$ cat src/rtl/stopwatch_pkg.sv
// Shared types and constants for the BCD stopwatch: FSM states, digit moduli
// and a single-digit BCD step function.
package stopwatch_pkg;

    typedef enum logic [1:0] {
        IDLE  = 2'd0,
        RUN   = 2'd1,
        PAUSE = 2'd2
    } state_t;

    localparam int unsigned DIGIT_W    = 4;
    localparam int unsigned NUM_DIGITS = 8;

    localparam int unsigned MOD_C1  = 10;
    localparam int unsigned MOD_C10 = 10;
    localparam int unsigned MOD_S1  = 10;
    localparam int unsigned MOD_S10 = 6;
    localparam int unsigned MOD_M1  = 10;
    localparam int unsigned MOD_M10 = 6;

    // Value a digit takes after this edge given its enable and modulus.
    function automatic logic [3:0] bcd_step(input logic [3:0] d, input logic en,
                                            input int unsigned modulus);
        if (!en) begin
            return d;
        end
        if (d == 4'(modulus - 1)) begin
            return 4'd0;
        end
        return d + 4'd1;
    endfunction

endpackage

$ cat src/rtl/bcd_digit_counter.sv
// One BCD digit counting 0..MODULUS-1; carry is asserted combinationally
// on the enabled cycle in which the digit wraps.
module bcd_digit_counter
    import stopwatch_pkg::*;
#(
    parameter int unsigned MODULUS = 10
) (
    input  logic       clock,
    input  logic       reset,
    input  logic       clr,
    input  logic       en,
    output logic [3:0] digit,
    output logic       carry
);

    logic [3:0] r_digit;

    always_ff @(posedge clock) begin
        if (reset || clr) begin
            r_digit <= '0;
        end else begin
            r_digit <= bcd_step(r_digit, en, MODULUS);
        end
    end

    assign digit = r_digit;
    assign carry = en & (r_digit == 4'(MODULUS - 1));

endmodule

$ cat src/rtl/stopwatch_bcd.sv
// Hundredths-resolution BCD stopwatch with start/stop, clear, lap freeze and
// a sticky overflow flag; all eight digits update on the same edge.
module stopwatch_bcd
    import stopwatch_pkg::*;
#(
    parameter int unsigned HOUR_MODULUS = 100
) (
    input  logic        clock,
    input  logic        reset,
    input  logic        time_tick,
    input  logic        start_stop,
    input  logic        clear,
    input  logic        lap,
    output logic [31:0] digits,
    output logic        running,
    output logic        frozen,
    output logic        overflow
);

    localparam logic [3:0] H_MAX_T = 4'((HOUR_MODULUS - 1) / 10);
    localparam logic [3:0] H_MAX_O = 4'((HOUR_MODULUS - 1) % 10);

    state_t      r_state;
    state_t      w_state_next;
    logic        r_running;
    logic        r_ss_q;
    logic        r_clr_q;
    logic        r_lap_q;
    logic        r_rst_q;
    logic        r_frozen;
    logic        r_overflow;
    logic [31:0] r_lap;
    logic [3:0]  r_h10;
    logic [3:0]  r_h1;
    logic [3:0]  w_h10_next;
    logic [3:0]  w_h1_next;

    logic w_ss_edge, w_clr_edge, w_lap_edge;
    logic w_clr_act, w_ss_act, w_lap_act;
    logic w_en_c1, w_h_en, w_h_at_max, w_wrap;
    logic w_cy_c1, w_cy_c10, w_cy_s1, w_cy_s10, w_cy_m1, w_cy_m10;
    logic [3:0] w_c1, w_c10, w_s1, w_s10, w_m1, w_m10;
    logic [31:0] w_count;
    logic [31:0] w_count_next;

    // Edge detectors; r_rst_q masks the first cycle after reset so a button
    // held through reset release is not seen as a press.
    always_ff @(posedge clock) begin
        if (reset) begin
            r_ss_q  <= 1'b0;
            r_clr_q <= 1'b0;
            r_lap_q <= 1'b0;
            r_rst_q <= 1'b1;
        end else begin
            r_ss_q  <= start_stop;
            r_clr_q <= clear;
            r_lap_q <= lap;
            r_rst_q <= 1'b0;
        end
    end

    assign w_ss_edge  = start_stop & ~r_ss_q  & ~r_rst_q;
    assign w_clr_edge = clear      & ~r_clr_q & ~r_rst_q;
    assign w_lap_edge = lap        & ~r_lap_q & ~r_rst_q;

    // Priority clear > start_stop > lap; a clear in RUN does not count as a winner.
    assign w_clr_act = w_clr_edge & (r_state != RUN);
    assign w_ss_act  = w_ss_edge & ~w_clr_act;
    assign w_lap_act = w_lap_edge & ~w_clr_act & ~w_ss_edge & (r_state != IDLE);

    always_ff @(posedge clock) begin
        if (reset) begin
            r_state   <= IDLE;
            r_running <= 1'b0;
        end else begin
            r_state   <= w_state_next;
            r_running <= (w_state_next == RUN);
        end
    end

    always_comb begin
        w_state_next = r_state;
        if (w_clr_act) begin
            w_state_next = IDLE;
        end else if (w_ss_act) begin
            case (r_state)
                IDLE:    w_state_next = RUN;
                RUN:     w_state_next = PAUSE;
                PAUSE:   w_state_next = RUN;
                default: w_state_next = IDLE;
            endcase
        end
    end

    // Counting uses the pre-transition state.
    assign w_en_c1 = time_tick & (r_state == RUN);

    bcd_digit_counter #(.MODULUS(MOD_C1)) u_c1 (
        .clock(clock), .reset(reset), .clr(w_clr_act), .en(w_en_c1),
        .digit(w_c1), .carry(w_cy_c1));
    bcd_digit_counter #(.MODULUS(MOD_C10)) u_c10 (
        .clock(clock), .reset(reset), .clr(w_clr_act), .en(w_cy_c1),
        .digit(w_c10), .carry(w_cy_c10));
    bcd_digit_counter #(.MODULUS(MOD_S1)) u_s1 (
        .clock(clock), .reset(reset), .clr(w_clr_act), .en(w_cy_c10),
        .digit(w_s1), .carry(w_cy_s1));
    bcd_digit_counter #(.MODULUS(MOD_S10)) u_s10 (
        .clock(clock), .reset(reset), .clr(w_clr_act), .en(w_cy_s1),
        .digit(w_s10), .carry(w_cy_s10));
    bcd_digit_counter #(.MODULUS(MOD_M1)) u_m1 (
        .clock(clock), .reset(reset), .clr(w_clr_act), .en(w_cy_s10),
        .digit(w_m1), .carry(w_cy_m1));
    bcd_digit_counter #(.MODULUS(MOD_M10)) u_m10 (
        .clock(clock), .reset(reset), .clr(w_clr_act), .en(w_cy_m1),
        .digit(w_m10), .carry(w_cy_m10));

    // Two-digit hour stage wrapping at HOUR_MODULUS-1.
    assign w_h_en     = w_cy_m10;
    assign w_h_at_max = (r_h10 == H_MAX_T) && (r_h1 == H_MAX_O);
    assign w_wrap     = w_h_en & w_h_at_max;

    always_comb begin
        w_h10_next = r_h10;
        w_h1_next  = r_h1;
        if (w_h_en) begin
            if (w_h_at_max) begin
                w_h10_next = 4'd0;
                w_h1_next  = 4'd0;
            end else if (r_h1 == 4'd9) begin
                w_h10_next = r_h10 + 4'd1;
                w_h1_next  = 4'd0;
            end else begin
                w_h1_next  = r_h1 + 4'd1;
            end
        end
    end

    always_ff @(posedge clock) begin
        if (reset || w_clr_act) begin
            r_h10 <= '0;
            r_h1  <= '0;
        end else begin
            r_h10 <= w_h10_next;
            r_h1  <= w_h1_next;
        end
    end

    assign w_count = {r_h10, r_h1, w_m10, w_m1, w_s10, w_s1, w_c10, w_c1};
    assign w_count_next = {w_h10_next, w_h1_next,
                           bcd_step(w_m10, w_cy_m1,  MOD_M10),
                           bcd_step(w_m1,  w_cy_s10, MOD_M1),
                           bcd_step(w_s10, w_cy_s1,  MOD_S10),
                           bcd_step(w_s1,  w_cy_c10, MOD_S1),
                           bcd_step(w_c10, w_cy_c1,  MOD_C10),
                           bcd_step(w_c1,  w_en_c1,  MOD_C1)};

    // Lap capture takes the post-increment value so a same-cycle tick is included.
    always_ff @(posedge clock) begin
        if (reset) begin
            r_frozen   <= 1'b0;
            r_overflow <= 1'b0;
            r_lap      <= '0;
        end else if (w_clr_act) begin
            r_frozen   <= 1'b0;
            r_overflow <= 1'b0;
        end else begin
            if (w_wrap) begin
                r_overflow <= 1'b1;
            end
            if (w_lap_act) begin
                if (!r_frozen) begin
                    r_lap    <= w_count_next;
                    r_frozen <= 1'b1;
                end else begin
                    r_frozen <= 1'b0;
                end
            end
        end
    end

    assign digits   = r_frozen ? r_lap : w_count;
    assign running  = r_running;
    assign frozen   = r_frozen;
    assign overflow = r_overflow;

endmodule

$ cat config.mk
export PLATFORM = asap7
export DESIGN_NAME = stopwatch_bcd
export DESIGN_NICKNAME = d
export VERILOG_FILES = /design/src/rtl/stopwatch_pkg.sv /design/src/rtl/bcd_digit_counter.sv /design/src/rtl/stopwatch_bcd.sv
export SDC_FILE = /design/constraint.sdc
export NUM_CORES = 1
export LEC_CHECK = 0
export BUFFER_PORTS_ARGS = -buffer_cell BUFx4_ASAP7_75t_R
export CELL_PAD_IN_SITES_DETAIL_PLACEMENT = 0
export CELL_PAD_IN_SITES_GLOBAL_PLACEMENT = 1
export CORE_MARGIN = 1
export CORE_UTILIZATION = 45
export CORNER = TC
export CTS_BUF_LIST = BUFx4_ASAP7_75t_R
export CTS_CLUSTER_DIAMETER = 40
export CTS_CLUSTER_SIZE = 16
export DETAILED_ROUTE_END_ITERATION = 10
export GPL_ROUTABILITY_DRIVEN = 0
export GPL_TIMING_DRIVEN = 1
export PLACE_DENSITY = 0.83
export SYNTH_ARGS = -nofsm -noshare
export SYNTH_HDL_FRONTEND = slang
export SYNTH_SLANG_ARGS = --single-unit
$ cat constraint.sdc
# times in ps, capacitances in fF
create_clock -name clock -period 860 [get_ports clock]
set_input_delay 0 -clock clock [delete_from_list [all_inputs] [get_ports clock]]
set_output_delay 0 -clock clock [all_outputs]
set_load 0.5 [all_outputs]
==> results of run 1 <==
## sequential cells by signal (all words and copies together), names as in the netlist
name,cells
r_ss_q,1
r_clr_q,1
frozen,1
u_s10.digit,4
u_c10.digit,4
overflow,1
u_m10.digit,4
r_h10,4
r_rst_q,1
running,1
u_c1.digit,4
r_lap,32
r_lap_q,1
u_m1.digit,4
r_state,2
r_h1,4
u_s1.digit,4
## worst paths after layout
check                  endpoint  cells after the start
setup / recovery     digits[15]                      5
setup reg to reg       r_lap[0]                      5
hold reg to reg       r_lap[21]                      2
hold / removal    u_c1.digit[0]                      4
## metrics by stage
stage | area, um^2 | total power [mW] | hold WS (ps)
global placement | 62.04 | 0.1181 | 32.46
detailed placement | 62.04 | 0.1181 | 31.81
CTS | 64.39 | 0.1762 | 5.961
finish | 64.39 | 0.1756 | 7.600
floorplan | 57.42 | 0.1153 | -10.61
global route | 64.39 | 0.1803 | 4.111
## cell usage in the layout, fill, tap and decap left out
cell type  instances
BUFx2             12
AO21x1            15
OA22x2             1
DFFHQNx1          73
OR4x1             10
OAI21x1            1
INVx5              1
OR4x2              1
INVx4              2
NAND2x1           56
OR3x1             19
AOI22x1            1
NOR2x1            19
XNOR2x2           12
AO22x1             7
AOI21x1            7
AND2x2            43
OA31x2             1
OR3x2              1
OR2x2              3
OA211x2           21
BUFx3              2
INVx3              3
OR5x1              5
XNOR2x1            1
OA21x2            51
INVx2              3
OA33x2             1
AOI211x1           1
AND3x1            16
AND4x1            16
INVx1             43
NOR3x1             1
AND5x1             8
BUFx4             49
NAND3x1            1
## repair_timing
item	in CTS	in global routing
setup buffers	0	0
hold buffers	12	0
endpoints found under the hold margin	17	0
## tightest hold or removal path, stage by stage
cell and delay (ps):
BUFx4 22, AND3x1 19, XNOR2x2 27, AND2x2 19
## layout make-up
type | count | area, um^2
timing repair buffer | 54 | 5.132
inverter | 45 | 1.997
clock inverter | 7 | 0.5540
multi-input combinational | 319 | 32.11
tap | 82 | 2.391
fill | 684 | 59.95
clock buffer | 9 | 0.9185
sequential | 73 | 21.29
## layer usage
metal  wire [um]  vias up  part of all wire
M3           544      199              0.49
M4            81       35             0.073
M1             -     1671                 -
M5            27        0             0.024
M2           463     2265              0.41
M7             0        -                 0
M6             0        0                 0
## power groups by stage
| stage | Combinational (mW) | Clock (mW) | Sequential [mW] |
|---|---|---|---|
| 2_1_floorplan | 0.00854 | 0 | 0.107 |
| 3_5_place_dp | 0.0112 | 0 | 0.107 |
| 4_1_cts | 0.0121 | 0.0615 | 0.103 |
| 3_3_place_gp | 0.0111 | 0 | 0.107 |
| 5_1_grt | 0.0127 | 0.0649 | 0.103 |
| 6_report | 0.0120 | 0.0609 | 0.103 |
## cell families after synthesis
logic type             after synthesis
AND/OR/NAND/NOR                    199
flip-flops                          73
XOR/XNOR                            13
AO/OA/AOI/OAI                      107
buffers and inverters               72
==> reports/metrics.yaml, run 1 <==
powerDensity_nw_per_um2: 2727
clock-sinks: 73
p_int_uw: 130.0
setup-tns-final_ps: 0
fp-row-count: 41
area_growth_pct: 12.14
start_util: 0.4618
synthDistinctLibCells: 32
crit_path_start_kind: "register"
coreArea_um2: 124.3
p_sw_uw: 45.53
finalSetupViolations: 0
drt_iter0_drc: 91
synth_fa_ha_area_frac: 0
design.die.area_um2: 176.8
clock-root-buffer: "BUFx4"
critPathBufInv: 3
io_pins: 41
ir_worst_vdd_uv: 1093
reg2reg_setup_slack_ps: 479
antenna_cells: 0
numCtsBuffers: 9
yosysTopAreaCell: "DFFHQNx1"
slowest_delay_ps: 124
path_clk_slew_ps: 26
grt.overflow.total: 0
die_x_um: 13.30
firstDrtPassIters: 4
grtUsageTotal: 0.07807
fmax_ghz: 2.625
synth_compound_area_frac: 0.2029
period_share: 0.4429
nets: 508
syn-cell-area_um2: 57.42
cpMaxStageDelayCell: "DFFHQNx1"
ys_seq_area_frac: 0.3707
critPathTopFamily: "flip-flops"
wl_per_cell_um: 1.895
r2r-start: "frozen"
vias_per_cell: 7.080
use_m3: 0.1570
grt_pass1_vias: 3927
total_leakage_power_nw: 68.75
status: "complete, no violations"
totalWireLength_mm: 1.116
fin_skew_ps: 4.387
rsz0062_at_grt: "no"
ys_top_cells_by_count: "DFFHQNx1 (73), NAND2x1 (56), OA21x2 (51)"
path_class: "register to primary output"
fp.dieH_um: 13.30
synth_area_leaders: "DFFHQNx1 (37%), OA21x2 (9.1%), NAND2x1 (8.5%)"
io_buffers: 40
switching_share: 0.2594
seqPwrFrac: 0.585
min_from: "time_tick"
hpwl_um: 745.7
yosys.area_share.simple: 0.3197
ant_nets: 0
route.detailed.drc: 0
gr-usage-m4: 0.02193
power_frac_comb: 0.069
dp_cells: 561
path_cells: "INVx2 > BUFx3 > NAND2x1 > OA21x2 > BUFx4"
utilization: 0.5178
num_vias: 4170
end_kind: "primary output"
synthesis.nets: 470
cp-startpoint: "frozen"
hold_viol: 0
cp.arrival_ps: 381
worst_slew_pin_slew_ps: 213.8
clkLatencyLatePin_ps: 64
synth.most_common_cell: "DFFHQNx1"
top_usage_layer: "M2"
p_clk_frac: 0.347
h-tree-depth: 3
synthCells: 464
fin_ws_ps: 479.1
maxCapViolations: 0
cp.required_ps: 860
grt_first_pass_wirelength_mm: 1.813
worst-path-max-fanout: 49
final.min_clock_period_ps: 380.9
drive_above_1_share: 0.4083
synth_comb_area_leader: "simple AND/OR/NAND/NOR gates"
synth_xor_xnor_area_share: 0.03657
synth_top_area_share: 0.3707
slew_headroom: 0.3318
post_cts_resized: 0
ys.flop_type: "DFFHQNx1"
clockBufferDepth: 2
avgSynthCellArea_um2: 0.1237
min_path_type: "primary input to register"
drv_slew: 0
fin_cells: 589
postSynth.asyncResetShare: 0
ys_seq_elements: 73
yosysWarnings: 1
grt_max_degree: 50
pre_cts_ws_ps: 486.2
grt_util_m2: 0.1802
cts_tree: "built"
No activity file was read; power rests on OpenSTA's default activity.
==> inputs of run 2 (changes only) <==
--- a/config.mk
+++ b/config.mk
@@ -5,11 +5,12 @@
 export SDC_FILE = /design/constraint.sdc
 export NUM_CORES = 1
 export LEC_CHECK = 0
+export ABC_AREA = 1
 export BUFFER_PORTS_ARGS = -buffer_cell BUFx4_ASAP7_75t_R
 export CELL_PAD_IN_SITES_DETAIL_PLACEMENT = 0
 export CELL_PAD_IN_SITES_GLOBAL_PLACEMENT = 1
 export CORE_MARGIN = 1
-export CORE_UTILIZATION = 45
+export CORE_UTILIZATION = 44
 export CORNER = TC
 export CTS_BUF_LIST = BUFx4_ASAP7_75t_R
 export CTS_CLUSTER_DIAMETER = 40
@@ -17,7 +18,7 @@
 export DETAILED_ROUTE_END_ITERATION = 10
 export GPL_ROUTABILITY_DRIVEN = 0
 export GPL_TIMING_DRIVEN = 1
-export PLACE_DENSITY = 0.83
+export PLACE_DENSITY = 0.84
 export SYNTH_ARGS = -nofsm -noshare
 export SYNTH_HDL_FRONTEND = slang
 export SYNTH_SLANG_ARGS = --single-unit
==> constraint.sdc (replaced) <==
# times in ps, capacitances in fF
create_clock -name clock -period 350 [get_ports clock]
set_input_delay 0 -clock clock [delete_from_list [all_inputs] [get_ports clock]]
set_output_delay 0 -clock clock [all_outputs]
set_load 0.5 [all_outputs]
==> reports/metrics.yaml, run 2 <==
pre_cts_ws_ps: 51.64
synth_top_area_share: 0.3606
postSynth.asyncResetShare: 0
clkLatencyLatePin_ps: 63
start_util: 0.4505
mostFrequentLayoutCell: "NOR2x1"
avgSynthCellArea_um2: 0.1278
total_leakage_power_nw: 65.56
slowest_delay_ps: 79
grtUsageTotal: 0.07259
post-cts-setup-buffers: 0
yosysWarnings: 1
crit_path_start_kind: "register"
end_kind: "register"
grt_max_degree: 66
powerDensity_nw_per_um2: 6403
antenna_cells: 0
drt_iter0_drc: 70
drive_above_1_share: 0.3113
fin_skew_ps: 4.219
wl_per_cell_um: 1.694
finalSetupViolations: 0
dr.max_layer_used: "M5"
path_cells: "NAND3x2 > NOR2x2 > NAND3x2 > NOR3x2 > NAND2x2 > OAI21x1 > AOI21x1"
synthesis.nets: 468
io_buffers: 40
h-tree-depth: 3
synthDistinctLibCells: 33
dp_cells: 571
die_x_um: 13.58
worst-r2r-cell-count: 7
drv_slew: 0
layout_common_cells: "NOR2x1 (79), DFFHQNx1 (72), AO21x1 (67)"
path_clk_slew_ps: 23
clock-root-buffer: "BUFx4"
cts_tree: "built"
synth.most_common_cell: "NOR2x1"
fp.dieH_um: 13.58
path_class: "register to register"
whs_path_depth: 4
design.die.area_um2: 184.5
vias_per_cell: 6.361
period_share: 0.8537
fin_total_pwr_uw: 422.5
totalWireLength_mm: 1.013
cp.arrival_ps: 348
numCtsBuffers: 9
hpwl_um: 706.6
crit_top_cell: "NAND3x2"
grt_pass1_vias: 3725
ys.flop_type: "DFFHQNx1"
ys_seq_elements: 73
setup-tns-final_ps: 0
fp-row-count: 42
num_vias: 3804
fin_ws_ps: 51.20
min_path_type: "primary input to register"
final.min_clock_period_ps: 298.8
area_growth_pct: 11.78
m4_length_um: 69
grt.overflow.total: 0
slew_headroom: 0.6802
status: "complete, no violations"
cpMaxStageDelayCell: "DFFHQNx1"
fin_cells: 598
ir_worst_vdd_uv: 1815
synth_area_leaders: "DFFHQNx1 (36%), NOR2x1 (12%), AO21x1 (9.9%)"
ys_top_cells_by_count: "NOR2x1 (79), DFFHQNx1 (73), AO21x1 (67)"
largest-register: "r_lap"
largest_register_ffs: 32
coreArea_um2: 131.0
ant_nets: 0
clockBufferDepth: 2
worst_slew_pin_slew_ps: 102.3
syn-cell-area_um2: 59.03
firstDrtPassIters: 3
nets: 515
route.detailed.drc: 0
io_pins: 41
hold_ws_ps: 5.670
final.fill_count: 684
synthCells: 462
rsz0062_at_grt: "no"
ys_seq_area_frac: 0.3606
clock-sinks: 73
hold_viol: 0
fmax_ghz: 3.347
cp.required_ps: 400
maxCapViolations: 0
wl_m2_um: 407
worst-path-max-fanout: 8
yosysTopAreaCell: "DFFHQNx1"
grt_first_pass_wirelength_mm: 1.693
wl_m3_um: 498
## run 2: cell type report
class / instances / area [um^2] / area share
multi-input cells: 311 / 32.62 / 0.4943
repair buffers: 57 / 5.468 / 0.08285
clock buffers: 10 / 1.021 / 0.01547
flip-flops and latches: 73 / 21.30 / 0.3228
inverters: 57 / 2.785 / 0.04220
well taps: 84 / 2.449 / 0.03712
clock inverters: 6 / 0.3499 / 0.005303
## run 2: critical path: cells and delay by family (launching register included)
| family | cells | cell delay (ps) |
|---|---|---|
| and+or+nand+nor | 5 | 164 |
| DFF | 1 | 79 |
| AOI/OAI and AO/OA | 2 | 35 |
## run 2: timing repair
action,CTS,global route
setup endpoints to repair,0,0
endpoints found under the hold margin,9,0
hold buffers,11,0
gates resized for setup,0,0
## run 2: metal layers
| metal | GRT usage | up-vias |
|---|---|---|
| M6 | 0 | 0 |
| M7 | 0 | - |
| M1 | - | 1579 |
| M4 | 0.02263 | 38 |
| M5 | 0.02917 | 0 |
| M2 | 0.1555 | 2048 |
| M3 | 0.1469 | 139 |
## run 2: metrics by stage
stage / util / instance area (um^2)
floorplan: - / 59.03
global placement: 0.4870 / 63.82
detailed placement: 0.4870 / 63.82
CTS: 0.5036 / 65.99
global route: 0.5036 / 65.99
finish: 0.5036 / 65.99
## run 2: power by group
| part | total, mW | switching (mW) | internal (mW) |
|---|---|---|---|
| clock network | 0.140 | 0.0845 | 0.0554 |
| logic | 0.0283 | 0.0166 | 0.0116 |
| registers | 0.254 | 0.00324 | 0.251 |
## run 2: kinds of logic after synthesis
logic type      share of synthesized area
simple gates                       0.2655
flops                              0.3606
compound gates                     0.2435
buf+inv                           0.08694
xor+xnor                          0.04347
## run 2: final timing paths
kind,from,endpoint,slack [ps]
max,r_state[1],r_lap[29],51
min reg2reg,r_lap[0],r_lap[0],54
max reg2reg,r_state[1],r_lap[29],51
min,time_tick,u_c1.digit[0],6
==> inputs of run 3 (changes only) <==
--- a/config.mk
+++ b/config.mk
@@ -12,7 +12,7 @@
 export CORE_MARGIN = 1
 export CORE_UTILIZATION = 44
 export CORNER = TC
-export CTS_BUF_LIST = BUFx4_ASAP7_75t_R
+export CTS_BUF_LIST = BUFx8_ASAP7_75t_R
 export CTS_CLUSTER_DIAMETER = 40
 export CTS_CLUSTER_SIZE = 16
 export DETAILED_ROUTE_END_ITERATION = 10
==> reports/metrics.yaml, run 3 (synthesized netlist as in run 2, its figures left out) <==
grt_pass1_vias: 3699
grtUsageTotal: 0.07258
route.detailed.drc: 0
h-tree-depth: 3
final.min_clock_period_ps: 296.5
p_int_uw: 391.9
powerDensity_nw_per_um2: 7457
design.die.area_um2: 184.5
fp-row-count: 42
wl_per_cell_um: 1.691
switching_share: 0.2135
drive_above_1_share: 0.3053
power_frac_comb: 0.056
clock-sinks: 73
hold_viol: 0
grt_max_degree: 66
seqPwrFrac: 0.516
fp.dieH_um: 13.58
drt_iter0_drc: 61
clockBufferDepth: 2
min_path_type: "primary input to register"
status: "complete, no violations"
layout_common_cells: "NOR2x1 (79), DFFHQNx1 (72), AO21x1 (67)"
drv_slew: 0
hold_ws_ps: 9.212
nets: 512
worst_slew_pin_slew_ps: 103.8
fin_cells: 595
maxCapViolations: 0
io_buffers: 40
ir_worst_vdd_uv: 2690
coreArea_um2: 131.0
fmax_ghz: 3.373
path_class: "register to register"
path_clk_slew_ps: 15
vias_per_cell: 6.308
num_vias: 3753
grt.overflow.total: 0
clkLatencyLatePin_ps: 54
p_sw_uw: 106.4
cp.arrival_ps: 341
whs_path_depth: 4
p_clk_frac: 0.429
setup-tns-final_ps: 0
period_share: 0.8471
hpwl_um: 706.6
fin_total_pwr_uw: 498.4
utilization: 0.5100
post-cts-setup-buffers: 0
firstDrtPassIters: 3
start_util: 0.4505
crit_path_start_kind: "register"
area_growth_pct: 13.21
finalSetupViolations: 0
cp.required_ps: 395
total_leakage_power_nw: 67.04
end_kind: "register"
antenna_cells: 0
totalWireLength_mm: 1.006
worst-path-max-fanout: 13
largest-register: "r_lap"
clock-root-buffer: "BUFx8"
grt_first_pass_wirelength_mm: 1.682
dp_cells: 571
rsz0062_at_grt: "no"
fin_skew_ps: 3.029
slew_headroom: 0.6756
io_pins: 41
largest_register_ffs: 32
numCtsBuffers: 9
cts_tree: "built"
ant_nets: 0
mostFrequentLayoutCell: "NOR2x1"
die_x_um: 13.58
worst-r2r-cell-count: 8
## run 3: cell count changes in the layout (fill, tap and decap cells not counted), sizes merged
cell / previous run / this run
INV: 63 / 60
## run 3: power groups by stage
stage	logic (mW)	registers, mW	clock network (mW)
after CTS	0.0280	0.257	0.217
final	0.0277	0.257	0.214
after global placement	0.0264	0.265	0
after global routing	0.0292	0.257	0.226
after detailed placement	0.0264	0.265	0
after floorplan	0.0228	0.265	0
## run 3: stage by stage
| step | cell area [um^2] | setup WS (ps) |
|---|---|---|
| 4_1_cts | 66.83 | 52.63 |
| 3_3_place_gp | 63.82 | 55.91 |
| 5_1_grt | 66.83 | 38.22 |
| 2_1_floorplan | 59.03 | 75.23 |
| 6_report | 66.83 | 53.53 |
| 3_5_place_dp | 63.82 | 51.64 |
## run 3: metal layers
metal  vias up  track usage  wire length, um
M6           0            0                0
M1        1574            -                -
M4          40      0.02263               62
M2        2023       0.1553              419
M7           -            0                0
M5           0      0.03399               41
M3         116       0.1435              482
## run 3: area by class of cell
cell class / count / area (um^2)
multi-input cells: 311 / 32.62
inverters: 57 / 2.785
well taps: 84 / 2.449
clock buffers: 13 / 2.274
clock inverters: 3 / 0.1604
flip-flops and latches: 73 / 21.30
repair buffers: 54 / 5.249
fillers: 675 / 64.21
## run 3: critical path, stage by stage (launching register included)
cell and delay [ps]:
DFFHQNx1 76, NAND2x2 28, NOR2x1 19, NAND2x2 23, NOR3x2 27, NAND3x2 48, NOR2x1 25, AOI21x1 23
NOR2x1 14
## run 3: timing repair
action / in CTS / in global routing
resized for setup: 0 / 0
hold buffers: 8 / 0
endpoints found under the hold margin: 4 / 0
## run 3: final timing paths
path | slack [ps] | end | start
max | 54 | u_m10.digit[2] | r_state[1]
min | 9 | r_clr_q | clear
max reg2reg | 54 | u_m10.digit[2] | r_state[1]
min reg2reg | 55 | r_lap[0] | r_lap[0]
